[config.mk]
export PLATFORM = asap7
export DESIGN_NAME = rd_line_fetch_ctrl_flat
export DESIGN_NICKNAME = d
export VERILOG_FILES = /design/src/rtl/rd_line_fetch_if.sv /design/src/rtl/rd_line_fetch_ctrl.sv /design/src/flat_wrapper.sv
export SDC_FILE = /design/constraint.sdc
export NUM_CORES = 1
export LEC_CHECK = 0
export BUFFER_PORTS_ARGS = -buffer_cell BUFx2_ASAP7_75t_R
export CORE_ASPECT_RATIO = 0.7
export CORE_MARGIN = 1.2
export CORE_UTILIZATION = 30
export CORNER = TC
export DETAILED_ROUTE_END_ITERATION = 8
export HOLD_SLACK_MARGIN = 3.0
export MAX_ROUTING_LAYER = M5
export PLACE_DENSITY = 0.49
export SLEW_MARGIN = 25
export SYNTH_ARGS = -nofsm -noshare
export SYNTH_HDL_FRONTEND = slang
export SYNTH_SLANG_ARGS = --single-unit
[constraint.sdc]
# times in ps, capacitances in fF
create_clock -name clk -period 700 [get_ports clk]
set_input_delay 140 -clock clk [delete_from_list [all_inputs] [get_ports clk]]
set_output_delay 140 -clock clk [all_outputs]
set_load 3 [all_outputs]
[src/rtl/rd_line_fetch_if.sv]
// rd_line_fetch_if: requester, read-channel and line-return signals of the line fetch controller
interface rd_line_fetch_if;
  logic         fetch_req;
  logic [31:0]  fetch_addr;
  logic         fetch_ack;
  logic         rstart_rq;
  logic [31:0]  rin_addr;
  logic         rdat_m_valid;
  logic [127:0] rdat_m_data;
  logic         line_valid;
  logic [127:0] line_data;
  logic [31:0]  line_addr;
  logic         line_ready;
  logic         err_unexp;
  modport slave (
    input  fetch_req, fetch_addr, rdat_m_valid, rdat_m_data, line_ready,
    output fetch_ack, rstart_rq, rin_addr, line_valid, line_data, line_addr, err_unexp
  );
  modport master (
    output fetch_req, fetch_addr, rdat_m_valid, rdat_m_data, line_ready,
    input  fetch_ack, rstart_rq, rin_addr, line_valid, line_data, line_addr, err_unexp
  );
endinterface

[src/rtl/rd_line_fetch_ctrl.sv]
// rd_line_fetch_ctrl: queues line fetches, issues credit-limited reads and returns lines in issue order
module rd_line_fetch_ctrl #(
  parameter int AFIFO_DEPTH = 4,
  parameter int MAX_OUT     = 2
) (
  input logic           clk,
  input logic           rst_n,
  rd_line_fetch_if.slave bus
);
  localparam int AW = $clog2(AFIFO_DEPTH);
  localparam int CW = $clog2(MAX_OUT + 1);
  localparam logic [AW:0] A_FULL  = (AW + 1)'(AFIFO_DEPTH);
  localparam logic [CW:0] CREDITS = (CW + 1)'(MAX_OUT);
  typedef enum logic {IDLE, ISSUE} state_t;
  state_t        state, state_nx;
  logic          rdy;
  logic [31:0]   afifo [AFIFO_DEPTH];
  logic [AW-1:0] a_wr, a_rd;
  logic [AW:0]   a_cnt;
  logic [31:0]   tags [2];
  logic          t_wr, t_rd;
  logic [CW-1:0] inflight, ret_count;
  logic [31:0]   rb_addr [2];
  logic [127:0]  rb_data [2];
  logic          b_wr, b_rd;
  logic          push, issue, ret, unexp, take, credit, err;
  // rdy holds fetch_ack low during reset and releases it on the first edge afterwards
  assign bus.fetch_ack  = rdy && (a_cnt != A_FULL);
  assign push           = bus.fetch_req && bus.fetch_ack;
  assign credit         = ({1'b0, inflight} + {1'b0, ret_count}) < CREDITS;
  assign ret            = bus.rdat_m_valid && (inflight != '0);
  assign unexp          = bus.rdat_m_valid && (inflight == '0);
  assign bus.line_valid = ret_count != '0;
  assign take           = bus.line_valid && bus.line_ready;
  assign bus.line_addr  = bus.line_valid ? rb_addr[b_rd] : '0;
  assign bus.line_data  = bus.line_valid ? rb_data[b_rd] : '0;
  assign bus.err_unexp  = err;
  // issue FSM: decide in IDLE on queue and credit, pulse one read start in ISSUE
  always_comb begin
    state_nx      = IDLE;
    issue         = 1'b0;
    bus.rin_addr  = '0;
    if (state == IDLE) state_nx = (a_cnt != '0 && credit) ? ISSUE : IDLE;
    else begin
      issue        = 1'b1;
      bus.rin_addr = afifo[a_rd];
    end
  end
  assign bus.rstart_rq = issue;
  // control state, pointers and counters; reset drops everything queued or in flight
  always_ff @(posedge clk or negedge rst_n) begin
    if (!rst_n) begin
      state     <= IDLE;
      rdy       <= 1'b0;
      a_wr      <= '0;
      a_rd      <= '0;
      a_cnt     <= '0;
      t_wr      <= 1'b0;
      t_rd      <= 1'b0;
      b_wr      <= 1'b0;
      b_rd      <= 1'b0;
      inflight  <= '0;
      ret_count <= '0;
      err       <= 1'b0;
    end else begin
      state     <= state_nx;
      rdy       <= 1'b1;
      if (push) a_wr <= a_wr + AW'(1);
      if (issue) a_rd <= a_rd + AW'(1);
      a_cnt     <= a_cnt + (AW + 1)'(push) - (AW + 1)'(issue);
      if (issue) t_wr <= ~t_wr;
      if (ret) t_rd <= ~t_rd;
      if (ret) b_wr <= ~b_wr;
      if (take) b_rd <= ~b_rd;
      inflight  <= inflight + CW'(issue) - CW'(ret);
      ret_count <= ret_count + CW'(ret) - CW'(take);
      if (unexp) err <= 1'b1;
    end
  end
  // storage arrays: address FIFO, issue-order tags and the return buffer need no reset
  always_ff @(posedge clk) begin
    if (push) afifo[a_wr] <= {bus.fetch_addr[31:4], 4'h0};
    if (issue) tags[t_wr] <= afifo[a_rd];
    if (ret) begin
      rb_addr[b_wr] <= tags[t_rd];
      rb_data[b_wr] <= bus.rdat_m_data;
    end
  end
endmodule
[src/flat_wrapper.sv]
// flat-port wrapper written by rule: the top's interface ports become plain ports
module rd_line_fetch_ctrl_flat 
#(
  parameter int AFIFO_DEPTH = 4,
  parameter int MAX_OUT     = 2
)
  (clk, rst_n, bus_fetch_req, bus_fetch_addr, bus_rdat_m_valid, bus_rdat_m_data, bus_line_ready, bus_fetch_ack, bus_rstart_rq, bus_rin_addr, bus_line_valid, bus_line_data, bus_line_addr, bus_err_unexp);
  rd_line_fetch_if bus_i ();
  input logic clk;
  input logic rst_n;
  input wire logic [$bits(bus_i.fetch_req)-1:0] bus_fetch_req;
  input wire logic [$bits(bus_i.fetch_addr)-1:0] bus_fetch_addr;
  input wire logic [$bits(bus_i.rdat_m_valid)-1:0] bus_rdat_m_valid;
  input wire logic [$bits(bus_i.rdat_m_data)-1:0] bus_rdat_m_data;
  input wire logic [$bits(bus_i.line_ready)-1:0] bus_line_ready;
  output wire logic [$bits(bus_i.fetch_ack)-1:0] bus_fetch_ack;
  output wire logic [$bits(bus_i.rstart_rq)-1:0] bus_rstart_rq;
  output wire logic [$bits(bus_i.rin_addr)-1:0] bus_rin_addr;
  output wire logic [$bits(bus_i.line_valid)-1:0] bus_line_valid;
  output wire logic [$bits(bus_i.line_data)-1:0] bus_line_data;
  output wire logic [$bits(bus_i.line_addr)-1:0] bus_line_addr;
  output wire logic [$bits(bus_i.err_unexp)-1:0] bus_err_unexp;
  assign bus_i.fetch_req = bus_fetch_req;
  assign bus_i.fetch_addr = bus_fetch_addr;
  assign bus_i.rdat_m_valid = bus_rdat_m_valid;
  assign bus_i.rdat_m_data = bus_rdat_m_data;
  assign bus_i.line_ready = bus_line_ready;
  assign bus_fetch_ack = bus_i.fetch_ack;
  assign bus_rstart_rq = bus_i.rstart_rq;
  assign bus_rin_addr = bus_i.rin_addr;
  assign bus_line_valid = bus_i.line_valid;
  assign bus_line_data = bus_i.line_data;
  assign bus_line_addr = bus_i.line_addr;
  assign bus_err_unexp = bus_i.err_unexp;
  rd_line_fetch_ctrl #(.AFIFO_DEPTH(AFIFO_DEPTH), .MAX_OUT(MAX_OUT)) u_core (.clk(clk), .rst_n(rst_n), .bus(bus_i));
endmodule
[Word-level counts from Yosys, hierarchy flattened]
Memory sizes are Yosys's and may differ from the RTL's.
Cells that the tools add are included.
Widths: inputs -> output; s select.
Word-level totals
  bits in writable memories: 496
  input bits: 165
  memories: 4
  output and inout bits: 196
  register bits after elaboration: 18
  word-level logic and storage cells: 53
Memories
  u_core.rb_data: words 2, bits a word 128, rd ports 1, clocked after memory_dff 0, write ports 1, RTL line rd_line_fetch_ctrl.sv:24  | logic [127:0] rb_data [2];
  u_core.afifo: words 4, bits a word 28, rd ports 1, clocked after memory_dff 0, write ports 1, RTL line rd_line_fetch_ctrl.sv:17  | logic [31:0] afifo [AFIFO_DEPTH];
  u_core.rb_addr: words 2, bits a word 32, rd ports 1, clocked after memory_dff 0, write ports 1, RTL line rd_line_fetch_ctrl.sv:23  | logic [31:0] rb_addr [2];
  u_core.tags: words 2, bits a word 32, rd ports 1, clocked after memory_dff 0, write ports 1, RTL line rd_line_fetch_ctrl.sv:20  | logic [31:0] tags [2];
Cells by class
  reductions and logical operators: 10
  bitwise logic cells: 4
  add/sub/neg operators: 9
  muxes and demuxes: 12
  equal/unequal tests: 1
  order comparisons: 1
Operator list (number)
  $mux 128: 1
  $mux 32: 2
  $mux 1: 9
  $logic_and 1x1->1: 6
  $add 2x1->2: 2
  $add 2x1->2 const B: 2
  $not 1->1: 4
  $reduce_bool 2->1: 2
  $sub 2x1->2: 2
  $add 2x2->3: 1
  $add 3x1->3: 1
  $lt 3x2->1 const B: 1
  $ne 3x3->1 const B: 1
  $reduce_bool 3->1: 1
  $sub 3x1->3: 1
  $logic_not 2->1: 1

[Depth between registers and ports, before layout]
  depth in word-level cells: 5
  depth in mapped cells: 8
  gate-level depth less buffers: 6

[Least setup slack after synthesis]
OpenSTA, ideal clock, no wires.
  path kind: input-to-reg
  from: input port bus_fetch_req
  to: register u_core.a_cnt[2]
  path buffers: 2
  arrival time: 368.4 ps
  stages on the path: 7
  library setup time: 18.9 ps
  data required time: 681.1 ps
  path slack: 312.6 ps
  cell sequence: OA211x2 > BUFx6f > BUFx2 > AND2x2 > FAx1 > XNOR2x2 > XNOR2x2
On the way
  word-level cells in the longest chain between the ends: 3
Ends and longest elaborated chain
  from (decl): RTL line flat_wrapper.sv:11  | input wire logic [$bits(bus_i.fetch_req)-1:0] bus_fetch_req;
  $logic_and 1x1->1: RTL line rd_line_fetch_ctrl.sv:29  | assign push = bus.fetch_req && bus.fetch_ack;
  $add 3x1->3: RTL line rd_line_fetch_ctrl.sv:70  | a_cnt <= a_cnt + (AW + 1)'(push) - (AW + 1)'(issue);
  $sub 3x1->3: RTL line rd_line_fetch_ctrl.sv:70
  to (signal assigned): RTL line rd_line_fetch_ctrl.sv:70
  to (decl): RTL line rd_line_fetch_ctrl.sv:19  | logic [AW:0] a_cnt;
No other way between the ends.
A chain may end at the register's enable or synchronous reset.

[Worst setup path after layout]
  from: register u_core.a_rd[0]
  to: output port bus_rin_addr[18]
On the way
  word-level cells in the longest chain between the ends: 2
Ends and longest elaborated chain
  from (decl): RTL line rd_line_fetch_ctrl.sv:18  | logic [AW-1:0] a_wr, a_rd;
  from (signal assigned): RTL line rd_line_fetch_ctrl.sv:69  | if (issue) a_rd <= a_rd + AW'(1);
  $mem_v2 4x28
  $mux 32: RTL line rd_line_fetch_ctrl.sv:43  | if (state == IDLE) state_nx = (a_cnt != '0 && credit) ? ISSUE : IDLE;
  to (decl): RTL line flat_wrapper.sv:18  | output wire logic [$bits(bus_i.rin_addr)-1:0] bus_rin_addr;
No other way between the ends.

==> run_summary.xml <==
<?xml version="1.0" encoding="UTF-8"?>
<metrics>
  <group name="setup_path">
    <metric name="timing.rr.start" unit="">u_core.a_cnt[1]</metric>
    <metric name="signal_arrival_time_at_the_worst_endpoint" unit="ps">431</metric>
    <metric name="worstSetupStartpointType" unit="">register</metric>
    <metric name="critical_path_peak_fanout" unit="">35</metric>
    <metric name="worst-setup-path-type" unit="">reg -&gt; out</metric>
    <metric name="timing.rr.end" unit="">u_core.afifo[0][9]</metric>
    <metric name="most_common_cell_on_crit_path" unit="">BUFx6f_ASAP7_75t_R</metric>
    <metric name="ff2ff_setup_slack" unit="ps">268</metric>
    <metric name="cell_depth_of_the_worst_flop_to_flop_path" unit="">5</metric>
    <metric name="type_of_element_capturing_the_critical_path" unit="">output port</metric>
    <metric name="critical_path.cell_chain" unit="">BUFx6f, BUFx6f, BUFx6f, BUFx6f, NAND2x1, OA21x2, AND2x2, OA21x2, BUFx2</metric>
    <metric name="critical_path_data_required_time" unit="ps">560</metric>
    <metric name="worst_path_largest_cell_delay" unit="ps">74</metric>
    <metric name="crit_slowest_cell" unit="">DFFASRHQNx1_ASAP7_75t_R</metric>
  </group>
  <group name="global_route">
    <metric name="grt_pass1_vias" unit="">20000</metric>
    <metric name="globalRoute.totalOverflow" unit="">0</metric>
    <metric name="grt_first_pass_wirelength" unit="mm">11.2</metric>
    <metric name="grt.total_usage" unit="%">9.01</metric>
    <metric name="grt_start_max_net_pins" unit="">121</metric>
  </group>
  <group name="drt">
    <metric name="post-route-drc-count" unit="">0</metric>
    <metric name="drtIter0Drc" unit="">430</metric>
    <metric name="final_antenna_net_count" unit="">0</metric>
    <metric name="route.final.wire_length" unit="mm">7.60</metric>
    <metric name="route.vias.total" unit="">22000</metric>
    <metric name="wl_m2" unit="mm">3.22</metric>
    <metric name="routedWlPerCell" unit="microns">2.48</metric>
    <metric name="route.top_layer_used" unit="">M5</metric>
    <metric name="m4RoutedLength" unit="microns">528</metric>
    <metric name="drtPass1Iterations" unit="">4</metric>
    <metric name="routed-wl-m3" unit="mm">3.42</metric>
    <metric name="avgViaCountPerCell" unit="">7.17</metric>
  </group>
  <group name="sta">
    <metric name="final_max_slew_violation_count" unit="">0</metric>
    <metric name="setup_ws" unit="ps">129</metric>
    <metric name="final_min_period_over_clock_period" unit="%">81.6</metric>
    <metric name="rsz0062_at_grt" unit="">no</metric>
    <metric name="finalHoldViolCount" unit="">0</metric>
    <metric name="worst_slew_pin_slew" unit="ps">230</metric>
    <metric name="final.setup.tns" unit="ps">0</metric>
    <metric name="finalSetupViolCount" unit="">0</metric>
    <metric name="post-route-min-period" unit="ps">571</metric>
    <metric name="clock.fmax" unit="MHz">1750</metric>
    <metric name="max_slew_margin" unit="%">28.0</metric>
    <metric name="clock-skew-final" unit="ps">11.1</metric>
  </group>
  <group name="clock_network">
    <metric name="cts.path.max_buffers" unit="">3</metric>
    <metric name="post-cts-setup-buffer-count" unit="">0</metric>
    <metric name="cts_max_level" unit="">1</metric>
    <metric name="worst_skew_pair.late_latency" unit="ps">103</metric>
    <metric name="ctsResizeCount" unit="">0</metric>
    <metric name="cts_tree" unit="">built</metric>
    <metric name="clkSlewWorstSetupHoldPaths" unit="ps">18</metric>
    <metric name="clockRootBuffer" unit="">BUFx8_ASAP7_75t_R</metric>
    <metric name="cts_made_buffers" unit="">28</metric>
    <metric name="holdBufCountCts" unit="">0</metric>
    <metric name="cts_sinks" unit="">498</metric>
  </group>
  <group name="power">
    <metric name="clockPowerShare" unit="%">12.9</metric>
    <metric name="irDropWorstVdd" unit="mV">4.01</metric>
    <metric name="power.static_leakage" unit="nW">293</metric>
    <metric name="switching_share" unit="%">37.2</metric>
    <metric name="power.density" unit="nW/um^2">14400</metric>
    <metric name="power.sequential.fraction" unit="%">37.8</metric>
    <metric name="netSwitchingPower" unit="mW">1.93</metric>
    <metric name="pwr-share-comb" unit="%">49.3</metric>
    <metric name="power_report.internal_total" unit="mW">3.26</metric>
  </group>
  <group name="outcome">
    <metric name="status" unit="">completed</metric>
  </group>
  <group name="synthesis">
    <metric name="synthDistinctLibCells" unit="">27</metric>
    <metric name="synth_top_cell_area_share" unit="%">42.5</metric>
    <metric name="synth_area_per_cell" unit="sq um">0.130</metric>
    <metric name="most_area_hungry_cell_type_in_the_yosys_netlist" unit="">DFFHQNx1_ASAP7_75t_R</metric>
    <metric name="synth_cells" unit="">2541</metric>
    <metric name="synthesis.area" unit="sq um">330</metric>
    <metric name="ys_top_cells_by_area" unit="">DFFHQNx1_ASAP7_75t_R (42%), AO21x1_ASAP7_75t_R (11%), NOR2x1_ASAP7_75t_R (8.4%), NAND2x1_ASAP7_75t_R (6.6%), OA211x2_ASAP7_75t_R (5.6%)</metric>
    <metric name="synth.yosys.seq_area_share" unit="%">44.5</metric>
    <metric name="yosys_register_bits" unit="">498</metric>
    <metric name="syn_warnings" unit="">1</metric>
  </group>
  <group name="finish">
    <metric name="design.final.nets" unit="">2954</metric>
    <metric name="final_core_utilization" unit="%">33.2</metric>
    <metric name="finalInstanceArea" unit="sq um">361</metric>
    <metric name="layout.cells.most_common_list" unit="">DFFHQNx1_ASAP7_75t_R (480), AO21x1_ASAP7_75t_R (426), BUFx2_ASAP7_75t_R (351), NOR2x1_ASAP7_75t_R (317), INVx1_ASAP7_75t_R (306)</metric>
    <metric name="layout.cells.most_common" unit="">DFFHQNx1_ASAP7_75t_R</metric>
    <metric name="synthToLayoutAreaGrowth" unit="%">9.66</metric>
    <metric name="diodes" unit="">0</metric>
    <metric name="drive_gt1_share" unit="%">30.7</metric>
  </group>
  <group name="place">
    <metric name="detailedPlacementHpwl" unit="mm">5.41</metric>
    <metric name="place_area" unit="sq um">348</metric>
    <metric name="gpl.final_weighted_congestion" unit="">0.605</metric>
    <metric name="io_buffers" unit="">348</metric>
    <metric name="preCtsSetupSlack" unit="ps">235</metric>
  </group>
  <group name="floorplanning">
    <metric name="floorplan.initialDensity" unit="%">30.3</metric>
    <metric name="floorplan.core_area" unit="sq um">1090</metric>
    <metric name="row_count" unit="">102</metric>
    <metric name="die_w" unit="microns">42.0</metric>
    <metric name="die_height" unit="microns">30.1</metric>
    <metric name="dieArea" unit="sq um">1270</metric>
    <metric name="design.portCount" unit="">361</metric>
  </group>
  <group name="job">
    <metric name="drv.max_cap_violation_count" unit="">0</metric>
  </group>
  <group name="hold_path">
    <metric name="hp-class" unit="">in -&gt; async</metric>
  </group>
</metrics>
metal layers:
metal / vias to the layer above / GRT usage [%]
M1: 8797 / -
M2: 11900 / 16.3
M3: 966 / 13.6
M4: 312 / 1.85
M5: 0 / 2.06
M6: 0 / -
M7: - / -
synthesized netlist by cell type:
library cell	count
NAND2x2_ASAP7_75t_R	1
OAI21x1_ASAP7_75t_R	3
NAND2x1_ASAP7_75t_R	248
AND4x1_ASAP7_75t_R	1
BUFx12f_ASAP7_75t_R	25
FAx1_ASAP7_75t_R	1
AND2x4_ASAP7_75t_R	2
OA21x2_ASAP7_75t_R	115
OA222x2_ASAP7_75t_R	56
OA211x2_ASAP7_75t_R	159
TIELOx1_ASAP7_75t_R	1
XNOR2x2_ASAP7_75t_R	9
BUFx2_ASAP7_75t_R	136
AND2x2_ASAP7_75t_R	64
BUFx6f_ASAP7_75t_R	14
TIEHIx1_ASAP7_75t_R	1
AND3x1_ASAP7_75t_R	57
DFFHQNx1_ASAP7_75t_R	480
BUFx3_ASAP7_75t_R	34
XOR2x2_ASAP7_75t_R	6
NOR2x1_ASAP7_75t_R	317
INVx1_ASAP7_75t_R	306
DFFASRHQNx1_ASAP7_75t_R	18
OR3x1_ASAP7_75t_R	3
AOI21x1_ASAP7_75t_R	56
OR4x1_ASAP7_75t_R	2
AO21x1_ASAP7_75t_R	426
power groups by stage:
| stage | registers, mW | clock network (mW) | logic (mW) |
|---|---|---|---|
| floorplan | 1.96 | 0 | 2.19 |
| global placement | 2.00 | 0 | 2.52 |
| detailed placement | 2.00 | 0 | 2.57 |
| CTS | 1.97 | 0.682 | 2.58 |
| global route | 1.99 | 0.707 | 2.70 |
| finish | 1.96 | 0.669 | 2.56 |
critical path, delay by kind of cell (launching register included):
kind                   cells  cell delay, ps
flip-flops                 1              74
AO/OA/AOI/OAI              2              54
AND/OR/NAND/NOR            2              47
buffers and inverters      5             133
final cells by class:
type / instances / area, sq um
multi-input cells: 1526 / 148
clock inverters: 6 / 0.714
clock buffers: 44 / 12.1
inverters: 306 / 13.4
repair buffers: 401 / 32.0
well taps: 256 / 7.46
fillers: 4975 / 727
flip-flops and latches: 498 / 147
tie cells: 27 / 1.18
how the worst max path moves through the flow:
stage	start	endpoint	slack [ps]
6_report	u_core.a_rd[0]	bus_rin_addr[18]	129
5_1_grt	u_core.b_rd	bus_line_data[39]	104
4_1_cts	u_core.b_rd	bus_line_data[23]	121
3_5_place_dp	bus_fetch_req	u_core.afifo[0][9]	235
3_3_place_gp	u_core.a_rd[0]	bus_rin_addr[27]	209
2_1_floorplan	bus_fetch_req	u_core.a_cnt[2]	313
cell families after synthesis:
kind of cell | after synthesis | synth area share [%]
compound gates | 815 | 25.6
xor+xnor | 15 | 0.730
fa+ha+maj | 1 | 0.0619
buf+inv | 515 | 10.6
flops | 498 | 44.5
other cells | 2 | 0.0265
simple gates | 695 | 18.5
flip-flops by register name, indices dropped and copies added, names as in the netlist, 2 cells and up:
name / count
u_core.rb_data: 256
u_core.afifo: 112
u_core.rb_addr: 56
u_core.tags: 56
u_core.a_cnt: 3
u_core.a_rd: 2
u_core.a_wr: 2
u_core.inflight: 2
u_core.ret_count: 2
through the flow:
| step | total power, mW | hold WS [ps] | instances |
|---|---|---|---|
| 5_1_grt | 5.40 | 37.0 | 3064 |
| 2_1_floorplan | 4.16 | 63.5 | 2566 |
| 3_3_place_gp | 4.52 | 64.7 | 3001 |
| 4_1_cts | 5.23 | 37.4 | 3063 |
| 6_report | 5.19 | 43.9 | 3064 |
| 3_5_place_dp | 4.57 | 64.8 | 3013 |
Power figures use the tool's default switching activity.
